<file path="config.mk">
export PLATFORM = asap7
export DESIGN_NAME = mux_scan_ctrl
export DESIGN_NICKNAME = d
export VERILOG_FILES = /design/src/rtl/mux_scan_ctrl.sv
export SDC_FILE = /design/constraint.sdc
export NUM_CORES = 1
export LEC_CHECK = 0
export BUFFER_PORTS_ARGS = -buffer_cell BUFx4_ASAP7_75t_R
export CAP_MARGIN = 20
export CORE_MARGIN = 1.2
export CORE_UTILIZATION = 60
export CORNER = TC
export DETAILED_ROUTE_END_ITERATION = 10
export GPL_ROUTABILITY_DRIVEN = 0
export PLACE_DENSITY = 0.93
export SKIP_CTS_REPAIR_TIMING = 1
export SYNTH_ARGS = -nofsm -noshare
export SYNTH_HDL_FRONTEND = slang
export SYNTH_SLANG_ARGS = --single-unit
export TNS_END_PERCENT = 30
</file>
<file path="constraint.sdc">
# times in ps, capacitances in fF
create_clock -name clk -period 564 [get_ports clk]
set_input_delay 28.2 -clock clk [delete_from_list [all_inputs] [get_ports clk]]
set_output_delay 28.2 -clock clk [all_outputs]
set_load 0.5 [all_outputs]
</file>
<file path="src/rtl/mux_scan_ctrl.sv">
// mux_scan_ctrl
// Round-robin scan sequencer for a 16:1 bit mux built as a two-level 4:1 tree.
// For each enabled channel it drives the mux select, waits a settle time,
// captures the mux output bit and offers {channel, bit} to a downstream
// consumer over a valid/ready handshake.
//
// Build option:
//   MUX_SCAN_FRAME_CNT_EN  when defined, adds output frame_cnt[7:0], a
//                          modulo-256 count of frame_done pulses that survives
//                          stop/start and is cleared only by rst.
//
// Ports:
//   clk           in   1        system clock, rising edge
//   rst           in   1        synchronous reset, active-high
//   start         in   1        begin scanning (looked at in IDLE only)
//   stop          in   1        end scanning after the current sample
//   ch_mask       in   N_CH     channel enable, bit i = channel i
//   dwell         in   DWELL_W  extra settle cycles after a select change
//   mux_sel       out  SEL_W    registered select to the mux
//   mux_out       in   1        mux output bit
//   sample_valid  out  1        sample available
//   sample_ready  in   1        consumer accepts the sample
//   sample_ch     out  SEL_W    channel of the current sample
//   sample_bit    out  1        captured mux_out
//   busy          out  1        high in every state except IDLE
//   frame_done    out  1        1-cycle pulse after the last enabled channel
//                               of a frame is accepted
//   frame_cnt     out  8        frame counter (MUX_SCAN_FRAME_CNT_EN only)
module mux_scan_ctrl #(
  parameter int N_CH    = 16,
  parameter int SEL_W   = 4,
  parameter int DWELL_W = 8
) (
  input  logic               clk,
  input  logic               rst,
  input  logic               start,
  input  logic               stop,
  input  logic [N_CH-1:0]    ch_mask,
  input  logic [DWELL_W-1:0] dwell,
  output logic [SEL_W-1:0]   mux_sel,
  input  logic               mux_out,
  output logic               sample_valid,
  input  logic               sample_ready,
  output logic [SEL_W-1:0]   sample_ch,
  output logic               sample_bit,
  output logic               busy,
`ifdef MUX_SCAN_FRAME_CNT_EN
  output logic [7:0]         frame_cnt,
`endif
  output logic               frame_done
);

  typedef enum logic [1:0] {
    IDLE   = 2'd0,
    SETTLE = 2'd1,
    HOLD   = 2'd2
  } state_t;

  state_t             state;
  logic [DWELL_W-1:0] cnt;
  logic [N_CH-1:0]    mask_q;
  logic [DWELL_W-1:0] dwell_q;
  logic               stop_pend;

  // Lowest set bit of a mask (0 when the mask is empty).
  function automatic logic [SEL_W-1:0] lowest_idx(input logic [N_CH-1:0] m);
    logic [SEL_W-1:0] idx;
    idx = '0;
    for (int i = N_CH - 1; i >= 0; i--) begin
      if (m[i]) idx = SEL_W'(i);
    end
    return idx;
  endfunction

  // Highest set bit of a mask (0 when the mask is empty).
  function automatic logic [SEL_W-1:0] highest_idx(input logic [N_CH-1:0] m);
    logic [SEL_W-1:0] idx;
    idx = '0;
    for (int i = 0; i < N_CH; i++) begin
      if (m[i]) idx = SEL_W'(i);
    end
    return idx;
  endfunction

  // Lowest set bit strictly above cur. Only used when cur is not the highest
  // enabled channel, so a higher one always exists and no wrap is needed.
  function automatic logic [SEL_W-1:0] next_above(input logic [N_CH-1:0]  m,
                                                   input logic [SEL_W-1:0] cur);
    logic [SEL_W-1:0] idx;
    idx = cur;
    for (int i = N_CH - 1; i >= 0; i--) begin
      if (m[i] && (i > int'(cur))) idx = SEL_W'(i);
    end
    return idx;
  endfunction

  logic stop_eff;
  logic handshake;
  logic last_ch;

  // A stop seen earlier in the frame counts just like one arriving now.
  assign stop_eff  = stop | stop_pend;
  assign handshake = sample_valid & sample_ready;
  assign last_ch   = (mux_sel == highest_idx(mask_q));

  // cnt, mask_q and dwell_q are always loaded before they are used, so they
  // carry no reset.
  always_ff @(posedge clk) begin
    if (rst) begin
      state        <= IDLE;
      mux_sel      <= '0;
      sample_valid <= 1'b0;
      sample_ch    <= '0;
      sample_bit   <= 1'b0;
      busy         <= 1'b0;
      frame_done   <= 1'b0;
      stop_pend    <= 1'b0;
`ifdef MUX_SCAN_FRAME_CNT_EN
      frame_cnt    <= '0;
`endif
    end else begin
      frame_done <= 1'b0;
      unique case (state)
        IDLE: begin
          stop_pend    <= 1'b0;
          sample_valid <= 1'b0;
          busy         <= 1'b0;
          // stop in the same cycle as start keeps the block idle.
          if (start && !stop && (ch_mask != '0)) begin
            mask_q  <= ch_mask;
            dwell_q <= dwell;
            mux_sel <= lowest_idx(ch_mask);
            cnt     <= dwell;
            busy    <= 1'b1;
            state   <= SETTLE;
          end
        end

        SETTLE: begin
          if (stop_eff) begin
            // Abandon the settle; nothing is emitted for this channel.
            stop_pend <= 1'b0;
            busy      <= 1'b0;
            state     <= IDLE;
          end else if (cnt != '0) begin
            cnt <= cnt - DWELL_W'(1);
          end else begin
            sample_bit   <= mux_out;
            sample_ch    <= mux_sel;
            sample_valid <= 1'b1;
            state        <= HOLD;
          end
        end

        HOLD: begin
          if (handshake) begin
            sample_valid <= 1'b0;
            if (last_ch) begin
              // Frame boundary: configuration is only sampled here, so
              // mid-frame changes to mask/dwell take effect next frame.
              frame_done <= 1'b1;
`ifdef MUX_SCAN_FRAME_CNT_EN
              frame_cnt  <= frame_cnt + 8'd1;
`endif
              mask_q     <= ch_mask;
              dwell_q    <= dwell;
            end
            if (stop_eff) begin
              // mux_sel is left on the channel just accepted.
              stop_pend <= 1'b0;
              busy      <= 1'b0;
              state     <= IDLE;
            end else if (last_ch) begin
              if (ch_mask == '0) begin
                busy  <= 1'b0;
                state <= IDLE;
              end else begin
                mux_sel <= lowest_idx(ch_mask);
                cnt     <= dwell;
                state   <= SETTLE;
              end
            end else begin
              mux_sel <= next_above(mask_q, mux_sel);
              cnt     <= dwell_q;
              state   <= SETTLE;
            end
          end else if (stop) begin
            stop_pend <= 1'b1;
          end
        end

        default: begin
          busy  <= 1'b0;
          state <= IDLE;
        end
      endcase
    end
  end

endmodule

</file>
# Yosys cells after proc, flatten, opt, wreduce, memory -nomap -nowiden
# Cells that the tools add are included.
dict set report word_totals {
  reg_bits 47
  latchBits 0
  mem_bits_rw 0
  romBits 0
  output_inout_bits 12
  elab_cells 175
  n_memories 0
}
dict set report op_classes {
  n_addsub 1
  mul 0
  n_div 0
  n_lt_le_gt_ge 15
  n_eq_ne 17
  shifts 0
  muxes 91
  bitwise 7
  reduce_logical 33
}
# cell count
set op_table {}
lappend op_table {{two-way mux 4 bit} 50}
lappend op_table {{two-way mux 8 bit} 9}
lappend op_table {{two-way mux 16 bit} 3}
lappend op_table {{greater-than comparator 4 bit, first input constant} 8}
lappend op_table {{one-hot mux 16 bit (2 select lines)} 1}
lappend op_table {{one-hot mux 8 bit (3 select lines)} 1}
lappend op_table {{logical AND 1 bit} 17}
lappend op_table {{!= test 17 bit, second input constant} 1}
lappend op_table {{greater-than comparator 3 x 4 -> 1 bit, first input constant} 4}
lappend op_table {{zero test 16 bit} 1}
lappend op_table {{!= test 2 bit, second input constant} 8}
lappend op_table {{one-hot mux 8 bit (2 select lines)} 1}
lappend op_table {{nonzero test 16 bit} 1}
lappend op_table {{two-way mux 1 bit} 15}
lappend op_table {{!= test 3 bit, second input constant} 5}
lappend op_table {{two-way mux 2 bit} 6}
lappend op_table {{one-hot mux 1 bit (3 select lines)} 3}
lappend op_table {{greater-than comparator 2 x 4 -> 1 bit, first input constant} 2}
lappend op_table {{one-hot mux 4 bit (2 select lines)} 1}
lappend op_table {{AND reduction 4 bit} 2}
lappend op_table {{AND reduction 8 bit} 1}
lappend op_table {{nonzero test 8 bit} 1}
lappend op_table {{subtractor 8 x 1 -> 8 bit, second input constant} 1}
lappend op_table {{one-hot mux 2 bit (3 select lines)} 1}
lappend op_table {{16 further kinds} 21}

# Depth between registers and ports, before layout
# Gate-level depths: netlist (run 1).
dict set report logic_depth {
  word_depth 21
  ltp_mapped 12
}

# Worst setup path after synthesis (run 1)
# OpenSTA, ideal clock, no wires.
dict set report synth_path {
  path_kind {register to register}
  start {register mux_sel[1]}
  end {register mux_sel[2]}
  setup_ps 20.2
  arrival_time_ps 331.9
  required_ps 543.8
  path_slack_ps 212.0
  stages_incl_launch_ff 11
  period_less_slack_ps 352.0
  cell_sequence {DFFHQNx1 -> BUFx2 -> NAND2x1 -> OA21x2 -> NOR2x1 -> AO221x1 -> OR4x1 -> INVx1 -> AO211x2 -> AO21x1 -> OA211x2}
}
dict set report synth_between {
  elab_chain_len 20
  elab_cells_between_ends 52
  cone_classes {order compare: 15; eq/ne: 3; mux: 18; reduce/logical: 16}
}
# element line
set synth_lines {}
lappend synth_lines {{from (decl)} 40} ;# output logic [SEL_W-1:0] mux_sel,
lappend synth_lines {{from (signal assigned)} 132} ;# mux_sel <= lowest_idx(ch_mask);
lappend synth_lines {{from (signal assigned)} 178} ;# mux_sel <= lowest_idx(ch_mask);
lappend synth_lines {{from (signal assigned)} 183} ;# mux_sel <= next_above(mask_q, mux_sel);
lappend synth_lines {{greater-than comparator 4 bit} 92} ;# if (m[i] && (i > int'(cur))) idx = SEL_W'(i);
lappend synth_lines {{logical AND 1 bit} 92}
lappend synth_lines {{two-way mux 4 bit (14 in a row)} 92}
lappend synth_lines {{two-way mux 4 bit} 173} ;# end else if (last_ch) begin
lappend synth_lines {{two-way mux 4 bit} 168} ;# if (stop_eff) begin
lappend synth_lines {{two-way mux 4 bit} 156} ;# if (handshake) begin
lappend synth_lines {{one-hot mux 4 bit (2 select lines)} 123} ;# unique case (state)
# Several ways; a longest one is shown, not always the timed one. The select of a mux whose other input is x is not followed.
# A chain may end at the register's enable or synchronous reset.

# Worst setup path in the final report (run 1)
dict set report layout_path {
  start {register mux_sel[3]}
  end {register mask_q[13]}
}
dict set report layout_between {
  elab_chain_len 3
}
# element line
set layout_lines {}
lappend layout_lines {{== test 4 bit} 104} ;# assign last_ch = (mux_sel == highest_idx(mask_q));
lappend layout_lines {{!= test 2 bit (no source line)} n/a}
lappend layout_lines {{AND reduction 5 bit (no source line)} n/a}
lappend layout_lines {{to (signal assigned)} 130} ;# mask_q <= ch_mask;
lappend layout_lines {{to (signal assigned)} 165} ;# mask_q <= ch_mask;
lappend layout_lines {{to (decl)} 61} ;# logic [N_CH-1:0] mask_q;
# No other way between the ends.

==> results of run 1 <==
## power by group through the flow
stage | combinational [mW] | clock [mW] | sequential, mW
4_1_cts | 0.118 | 0.0445 | 0.150
2_1_floorplan | 0.108 | 0 | 0.146
6_report | 0.122 | 0.0449 | 0.150
3_5_place_dp | 0.117 | 0 | 0.154
5_1_grt | 0.127 | 0.0470 | 0.152
3_3_place_gp | 0.115 | 0 | 0.154
## layout by cell type (no fill, tap or decap), drive strengths merged, types with 7 or more instances in the layout
cell type	n
BUF	76
AO21	56
INV	49
DFFHQN	46
NOR2	39
NAND2	30
AND2	19
OA211	17
OA21	17
AND3	15
OR3	15
OAI21	13
OR4	11
AND4	10
AO221	8
AOI21	7
## routing by layer
metal	global-route usage	wire length [µm]	share of wire	up-vias
M7	0	0	0	-
M6	0	0	0	0
M5	0.0263	37	0.038	0
M4	0.0270	102	0.10	32
M3	0.182	475	0.49	264
M2	0.212	358	0.37	1985
M1	-	-	-	1526
## kinds of logic (layout without fill, tap and decap cells)
logic type,after synthesis,in the layout
XOR/XNOR,7,7
buffers and inverters,68,125
AND/OR/NAND/NOR,152,152
flip-flops,46,46
AO/OA/AOI/OAI,132,132
## worst register-to-register path: stages (launching register included)
cell	delay [ps]
DFFHQNx1	113
AND2x2	49
AND4x1	32
OR4x1	19
NAND2x1	18
NOR2x1	46
OA21x2	111
NOR2x1	54
AO21x1	28
## through the flow
stage / power, mW / worst slack (ps) / instance area, µm² / hold WS [ps]
after floorplan: 0.255 / 212 / 46.9 / 36.2
after global placement: 0.269 / 121 / 51.4 / 53.0
after detailed placement: 0.271 / 112 / 51.4 / 53.3
after CTS: 0.312 / 107 / 51.9 / -15.0
after global routing: 0.326 / 78.4 / 53.9 / 0.605
final: 0.317 / 94.3 / 53.9 / 2.05
## how the worst max path moves through the flow
stage | end | slack, ps | startpoint
after floorplan | mux_sel[2] | 212 | mux_sel[1]
after global placement | mask_q[12] | 121 | mux_sel[3]
after detailed placement | mask_q[13] | 112 | mux_sel[3]
after CTS | mask_q[13] | 107 | mux_sel[3]
after global routing | mask_q[5] | 78 | mux_sel[3]
final | mask_q[13] | 94 | mux_sel[3]
## synthesized netlist by cell type
master     n
AO21x1    55
DFFHQNx1  46
INVx1     45
NOR2x1    38
NAND2x1   30
AND2x2    19
OA211x2   17
OA21x2    17
AND3x1    15
OR3x1     15
BUFx2     13
OAI21x1   13
OR4x1     11
AND4x1    10
AO221x1    8
AOI21x1    7
OR2x2      6
XNOR2x2    6
BUFx3      5
AND5x1     3
AOI211x1   3
OAI22x1    3
AO32x1     2
INVx2      2
NOR3x1     2
OA22x2     2
AO211x2    1
AO21x2     1
AO22x1     1
AOI221x1   1
BUFx4f     1
BUFx6f     1
INVx4      1
NAND3x1    1
NAND3x2    1
NOR2x2     1
OA33x2     1
XOR2x2     1
## final cells by class
type                    count  share of cell area
clock buffers               7             0.00947
clock inverters             1             0.00135
inverters                  48              0.0403
multi-input cells         291               0.550
flip-flops and latches     46               0.249
well taps                  64              0.0346
repair buffers             69               0.116
## registers in the layout (all words and copies together) (netlist names)
| signal | count |
|---|---|
| frame_done | 1 |
| stop_pend | 1 |
| sample_valid | 1 |
| sample_ch | 4 |
| state | 2 |
| sample_bit | 1 |
| dwell_q | 8 |
| mux_sel | 4 |
| mask_q | 15 |
| busy | 1 |
| cnt | 8 |
==> flow_summary.json, run 1 <==
{
  "r2r-start": "mux_sel[3]",
  "drc": 0,
  "post-dp-hpwl_um": 719,
  "yosys_warnings": 1,
  "synth_nets": 435,
  "r2r_slack_ps": 94,
  "ys_seq_area_frac": 0.286,
  "switching_share": 0.353,
  "htreeDepth": 2,
  "required_ps": 621,
  "critPathMostFrequentCell": "NOR2x1",
  "rsz0062_at_grt": "false",
  "grt_remaining_overflow": 0,
  "fillers": 369,
  "crit_fanout": 46,
  "r2r_end": "mask_q[13]",
  "regArea_um2": 13.4,
  "peakVddDrop_uv": 1370,
  "grt_util_all_layers": 0.0921,
  "maxSlewViolCount": 0,
  "clockBufferDepth": 2,
  "reg2reg_depth": 8,
  "clock-sinks": 46,
  "core_um2": 75.6,
  "cp_slowest_stage_delay_ps": 113,
  "die_w_um": 11.2,
  "utilization": 0.713,
  "cp_slowest_cell": "DFFHQNx1",
  "sequentialPowerShare": 0.474,
  "area_delta_synth_final_pct": 15.0,
  "final_net_count": 491,
  "floorplan.initialDensity": 0.620,
  "hp-start": "mux_out",
  "grt_pass1_vias": 3466,
  "min_path_cells": 2,
  "yosys.area.top_type": "DFFHQNx1",
  "synth_compound_area_frac": 0.306,
  "synth-simple-area-share": 0.302,
  "p_clk_frac": 0.142,
  "dieHeight_um": 11.2,
  "synth-seq-cells": 46,
  "outcome": "completed",
  "grt_max_degree": 47,
  "dieArea_um2": 126,
  "internal_power_uw": 205,
  "synth.area.top_cells": "DFFHQNx1 29%, AO21x1 10%, NOR2x1 7.1%",
  "layout-drive-gt1-share": 0.331,
  "power.density_nw_per_um2": 5880,
  "ios": 42,
  "path_buf_inv": 0,
  "slew_headroom": 0.330,
  "crit_cells": 8,
  "syn_inst": 405,
  "critPathArrivalTime_ps": 526,
  "routedWlPerCell_um": 1.85,
  "via_count": 3807,
  "fmax_mhz": 2130,
  "drt-initial-drc-count": 131,
  "switchingPower_uw": 112,
  "holdPathEnd": "sample_bit",
  "synth.distinct_cells": 38,
  "synth-xor-area-share": 0.0240,
  "crit_path_start_kind": "flop",
  "clkTransAtPathRegs_ps": 44,
  "end_kind": "flop",
  "drt-total-wl_um": 973,
  "synth_area_per_cell_um2": 0.116,
  "cts_buffers": 5,
  "fin_setup_tns_ps": 0,
  "path_cells": "AND2x2, AND4x1, OR4x1, NAND2x1, NOR2x1, OA21x2, NOR2x1, AO21x1",
  "io_buffers": 41,
  "placedCellCount": 491,
  "setup_viol": 0,
  "drtAntennaViolNets": 0,
  "synth.top_cell.area_share": 0.286,
  "period_needed_ps": 470,
  "pwr-share-comb": 0.385,
  "multi_input_area_um2": 29.6,
  "synth-adder-area-share": 0,
  "post-route-period-util": 0.833,
  "diodes": 0,
  "grt_first_pass_wirelength_um": 1540,
  "skew_ps": 6.06,
  "layout.cells.non_filler": 526,
  "worst_pin_slew_ps": 214,
  "num_rows": 32,
  "netlist_area_um2": 46.9,
  "path_delay_family": "simple AND/OR/NAND/NOR gates",
  "hold_viol": 0,
  "clk_latency_ps": 58,
  "cts_tree": "done",
  "maxCapViolations": 0,
  "synth_comb_area_leader": "compound AO/OA/AOI/OAI gates",
  "hp-class": "in -> reg",
  "cts_root_buffer": "BUFx2",
  "power_leakage_nw": 45.3,
  "first_pass_iters": 4,
  "vias_per_cell": 7.24,
  "path_class": "reg -> reg"
}
Power figures use the tool's default switching activity.
==> inputs of run 2 (changes only) <==
- CORE_UTILIZATION: 60 -> 59
- PLACE_DENSITY: 0.93 -> 0.92
- clock period: 564 -> 474 ps (I/O delays scaled with it)
==> run 2 against run 1 <==
Largest power group unchanged. Largest cell class unchanged. Combinational power is 20% higher. Final cell count up 1.1%. Register-to-register slack got worse by 22 ps. Clock-buffer cell count shrank 1. Highest routed layer unchanged. Clock power rose by 41%. Total power rose by 23%. Clock skew grew 1.3 ps. Critical endpoint is now mux_sel[2]. Non-clock buffer count up 6.
==> flow_summary.json, run 2 (same netlist as run 1, synthesis figures left out) <==
{
  "outcome": "completed",
  "dieHeight_um": 11.3,
  "path_delay_family": "compound AO/OA/AOI/OAI gates",
  "skew_ps": 7.35,
  "floorplan.initialDensity": 0.612,
  "maxSlewViolCount": 0,
  "hold_viol": 0,
  "rsz0062_at_grt": "false",
  "required_ps": 527,
  "internal_power_uw": 251,
  "post-dp-hpwl_um": 736,
  "switching_share": 0.354,
  "final_net_count": 497,
  "switchingPower_uw": 137,
  "core_um2": 76.5,
  "power.density_nw_per_um2": 7110,
  "placedCellCount": 496,
  "drtAntennaViolNets": 0,
  "pwr-share-comb": 0.378,
  "setup_viol": 0,
  "p_clk_frac": 0.164,
  "critPathArrivalTime_ps": 455,
  "grt_util_all_layers": 0.0929,
  "worst_pin_slew_ps": 123,
  "grt_max_degree": 23,
  "drt-total-wl_um": 980,
  "peakVddDrop_uv": 1890,
  "via_count": 3971,
  "cts_buffers": 5,
  "htreeDepth": 2,
  "grt_pass1_vias": 3532,
  "path_buf_inv": 2,
  "sequentialPowerShare": 0.458,
  "path_cells": "INVx1, OA21x2, NOR2x1, OR3x1, OR4x1, INVx1, AO211x2, AO21x1, OA211x2",
  "final_cell_mix": "55 x AO21x1, 46 x DFFHQNx1, 45 x INVx1",
  "cp_slowest_stage_delay_ps": 107,
  "io_buffers": 41,
  "dr_wl_m4_um": 115,
  "crit_path_start_kind": "flop",
  "cts_tree": "done",
  "clockBufferDepth": 2,
  "fin_setup_tns_ps": 0,
  "clock-sinks": 46,
  "path_class": "reg -> reg",
  "maxCapViolations": 0,
  "layout-drive-gt1-share": 0.340,
  "power_leakage_nw": 46.7,
  "num_rows": 32,
  "top_register": "mask_q",
  "wl_m2_um": 354,
  "layout_commonest_cell": "AO21x1",
  "diodes": 0,
  "end_kind": "flop",
  "drc": 0,
  "largest_register_ffs": 15,
  "critPathMostFrequentCell": "INVx1",
  "crit_fanout": 14,
  "post-route-period-util": 0.848,
  "clk_latency_ps": 60,
  "reg_top3": "mask_q (15), cnt (8), dwell_q (8)",
  "period_needed_ps": 402,
  "grt_remaining_overflow": 0,
  "first_pass_iters": 4,
  "cts_root_buffer": "BUFx2",
  "cp_slowest_cell": "DFFHQNx1",
  "vias_per_cell": 7.46,
  "die_w_um": 11.3,
  "area_delta_synth_final_pct": 16.6,
  "hp-class": "in -> reg",
  "slew_headroom": 0.616,
  "routedWlPerCell_um": 1.84,
  "ios": 42,
  "drt-initial-drc-count": 111,
  "m3_length_um": 481,
  "fillers": 376,
  "fmax_mhz": 2490,
  "dieArea_um2": 128,
  "layout.cells.non_filler": 532,
  "clkTransAtPathRegs_ps": 50,
  "grt_first_pass_wirelength_um": 1560
}
==> run 2: cell count changes in the layout (fill, tap and decap cells not counted) <==
cell,delta
BUFx3,+4
BUFx6f,+1
INVx6,+1
BUFx10,+1
BUFx2,-1
==> run 2: worst min-delay path: stages <==
cell,delay (ps)
BUFx2,15
BUFx4,26
AND5x1,22
==> run 2: path summary, 6_finish.rpt <==
| kind | startpoint | endpoint | slack, ps | cells after the start |
|---|---|---|---|---|
| max reg2reg | mux_sel[1] | mux_sel[2] | 72 | 9 |
| min | sample_ready | frame_done | 5 | 3 |
| min reg2reg | busy | busy | 66 | 2 |
| max | mux_sel[1] | mux_sel[2] | 72 | 9 |
==> run 2: area by class of cell <==
class / instances / area (µm²) / area share
clock inverters: 2 / 0.190 / 0.00347
well taps: 64 / 1.87 / 0.0342
flip-flops and latches: 46 / 13.4 / 0.245
multi-input cells: 291 / 29.6 / 0.542
repair buffers: 75 / 6.81 / 0.125
inverters: 48 / 2.17 / 0.0398
clock buffers: 6 / 0.569 / 0.0104
==> run 2: metal layers <==
| layer | track usage | share of wire | vias up |
|---|---|---|---|
| M1 | - | - | 1538 |
| M2 | 0.215 | 0.36 | 2103 |
| M3 | 0.188 | 0.49 | 292 |
| M4 | 0.0243 | 0.12 | 38 |
| M5 | 0.0241 | 0.029 | 0 |
| M6 | 0 | 0 | 0 |
| M7 | 0 | 0 | - |
==> run 2: metrics by stage <==
step           hold WS, ps  power, mW  utilization  worst slack [ps]  area (µm²)
6_report              4.50      0.388        0.714              72.1        54.6
4_1_cts              -23.3      0.383        0.688              74.4        52.6
5_1_grt               2.55      0.400        0.714              59.8        54.6
3_5_place_dp          50.2      0.324        0.678              72.9        51.8
2_1_floorplan         31.7      0.303            -               122        46.9
3_3_place_gp          49.8      0.321        0.678              80.8        51.8
==> run 2: power groups by stage <==
stage               sequential (mW)  combinational, mW  clock (mW)
detailed placement            0.182              0.141           0
floorplan                     0.174              0.129           0
finish                        0.178              0.147      0.0635
global route                  0.180              0.153      0.0666
global placement              0.182              0.139           0
CTS                           0.177              0.142      0.0638
==> inputs of run 3 (changes only) <==
- ABC_AREA: default -> 1
- CORE_UTILIZATION: 59 -> 54
- PLACE_DENSITY: 0.92 -> 0.89
- clock period: 474 -> 358 ps (I/O delays scaled with it)
==> run 3 against run 2 <==
Fmax increased by 13%. Worst hold slack better by 0.26 ps. Sequential share of layout area down 4.4 points. Register-to-register slack got worse by 69 ps. Final cell count rose by 26%. Global-route usage decreased by 1.2 points. Via count up 7.0%. Die area increased by 18%. Design area increased by 22%. Combinational power is 110% higher. Critical endpoint unchanged. Highest routed layer unchanged.
==> flow_summary.json, run 3 <==
{
  "diodes": 0,
  "synth_common_cells": "85 x INVx1, 59 x OAI21x1, 56 x NAND2x1, 46 x DFFHQNx1, 36 x AOI21x1",
  "clock-sinks": 46,
  "post-route-cell-area_um2": 66.6,
  "num_rows": 36,
  "worst_pin_slew_ps": 69.6,
  "synth.top_cell.area_share": 0.254,
  "yosys_warnings": 1,
  "critPathArrivalTime_ps": 404,
  "path_class": "reg -> reg",
  "r2r_end": "mux_sel[2]",
  "cts_buffers": 5,
  "async_flop_share": 0,
  "htreeDepth": 2,
  "cts_tree": "done",
  "synth.distinct_cells": 33,
  "placedCellCount": 588,
  "area_delta_synth_final_pct": 26.2,
  "maxSlewViolCount": 0,
  "period_needed_ps": 355,
  "reg2reg_depth": 12,
  "total_power_uw": 625,
  "outcome": "completed",
  "grt_max_degree": 20,
  "top_register": "mask_q",
  "via_count": 4249,
  "hold_viol": 0,
  "cts_root_buffer": "BUFx2",
  "hp-class": "in -> reg",
  "drt-total-wl_um": 1100,
  "grt_pass1_vias": 3749,
  "yosys.area.top_type": "DFFHQNx1",
  "synthFlopType": "DFFHQNx1",
  "grt_remaining_overflow": 0,
  "grt_first_pass_wirelength_um": 1620,
  "required_ps": 408,
  "syn_inst": 462,
  "setup_viol": 0,
  "grt_util_all_layers": 0.0805,
  "power.density_nw_per_um2": 9390,
  "vias_per_cell": 6.35,
  "clockBufferDepth": 2,
  "reg_top3": "mask_q (15), cnt (8), dwell_q (8)",
  "r2r_slack_ps": 3,
  "drc": 0,
  "m3_length_um": 599,
  "post-dp-hpwl_um": 812,
  "hp-start": "stop",
  "synth.most_common_cell": "INVx1",
  "post-route-period-util": 0.991,
  "utilization": 0.697,
  "layout-drive-gt1-share": 0.384,
  "preCtsSetupSlack_ps": -12.1,
  "layout_setup_ws_ps": 3.31,
  "clkTransAtPathRegs_ps": 45,
  "ys_seq_area_frac": 0.254,
  "dr_wl_m4_um": 98,
  "final_cell_mix": "82 x INVx1, 59 x OAI21x1, 58 x BUFx2",
  "wl_m2_um": 381,
  "netlist_area_um2": 52.7,
  "io_buffers": 41,
  "critical_path.startpoint": "mux_sel[1]",
  "synth.area.top_cells": "DFFHQNx1 25%, OAI21x1 13%, NAND2x1 9.3%",
  "crit_fanout": 4,
  "power_leakage_nw": 60.4,
  "crit_path_start_kind": "flop",
  "synth_area_per_cell_um2": 0.114,
  "first_pass_iters": 4,
  "layout_commonest_cell": "INVx1",
  "fin_setup_tns_ps": 0,
  "skew_ps": 6.34,
  "fmax_mhz": 2820,
  "final_net_count": 626,
  "hold_ws_ps": 4.76,
  "slew_headroom": 0.783,
  "drt-initial-drc-count": 74,
  "drtAntennaViolNets": 0,
  "clk_latency_ps": 60,
  "synth_nets": 492,
  "dieArea_um2": 151,
  "rsz0062_at_grt": "true",
  "end_kind": "flop",
  "floorplan.initialDensity": 0.552,
  "die_w_um": 12.3,
  "peakVddDrop_uv": 2830,
  "layout.cells.non_filler": 669,
  "dieHeight_um": 12.3,
  "min_path_cells": 4,
  "dpl_cell_area_um2": 59.7,
  "ios": 42,
  "core_um2": 95.5,
  "maxCapViolations": 0,
  "r2r-start": "mux_sel[1]",
  "routedWlPerCell_um": 1.64,
  "holdPathEnd": "stop_pend",
  "synth-seq-cells": 46,
  "largest_register_ffs": 15
}
## run 3: worst max-delay path, stage by stage (launching register included)
cell and delay [ps]:
DFFHQNx1 82, NAND2x1 36, AND2x2 28, INVx1 8, AND3x1 23, INVx1 16
AND3x1 27, AND3x1 29, OAI21x1 14, NAND2x1 26, BUFx3 29, OAI21x1 12
AOI21x1 14
## run 3: cell type report
type,instances,area (µm²)
Clock buffer,6,0.569
Inverter,90,4.14
Fill cell,421,29.0
Clock inverter,2,0.190
Timing Repair Buffer,142,12.5
Tap cell,72,2.10
Sequential cell,46,13.4
Multi-Input combinational cell,311,33.6
## run 3: logic make-up (layout without fill, tap and decap cells)
| kind of cell | count (synthesis) | count (layout) | share of synthesized area |
|---|---|---|---|
| AO/OA/AOI/OAI | 136 | 136 | 0.294 |
| XOR/XNOR | 8 | 8 | 0.0246 |
| buffers and inverters | 106 | 240 | 0.117 |
| AND/OR/NAND/NOR | 166 | 167 | 0.310 |
| flip-flops | 46 | 46 | 0.254 |
## run 3: worst max path at each step
stage,to,cells past startpoint
after floorplan,mask_q[6],16
final,mux_sel[2],12
after global routing,cnt[6],13
after detailed placement,cnt[5],13
after CTS,cnt[5],13
after global placement,cnt[6],13
## run 3: where the power goes
part           internal, mW  leakage [nW]  switching [mW]
Sequential            0.201          10.5          0.0263
Clock                0.0292         0.878          0.0539
Combinational         0.147          49.0           0.167
Total                 0.377          60.4           0.248
## run 3: routing by layer
layer  global-route usage  up-vias  part of all wire
M7                      0        -                 0
M6                      0        0                 0
M5                 0.0183        0             0.015
M4                 0.0225       20             0.089
M3                  0.173      187              0.55
M2                  0.175     2293              0.35
M1                      -     1749                 -
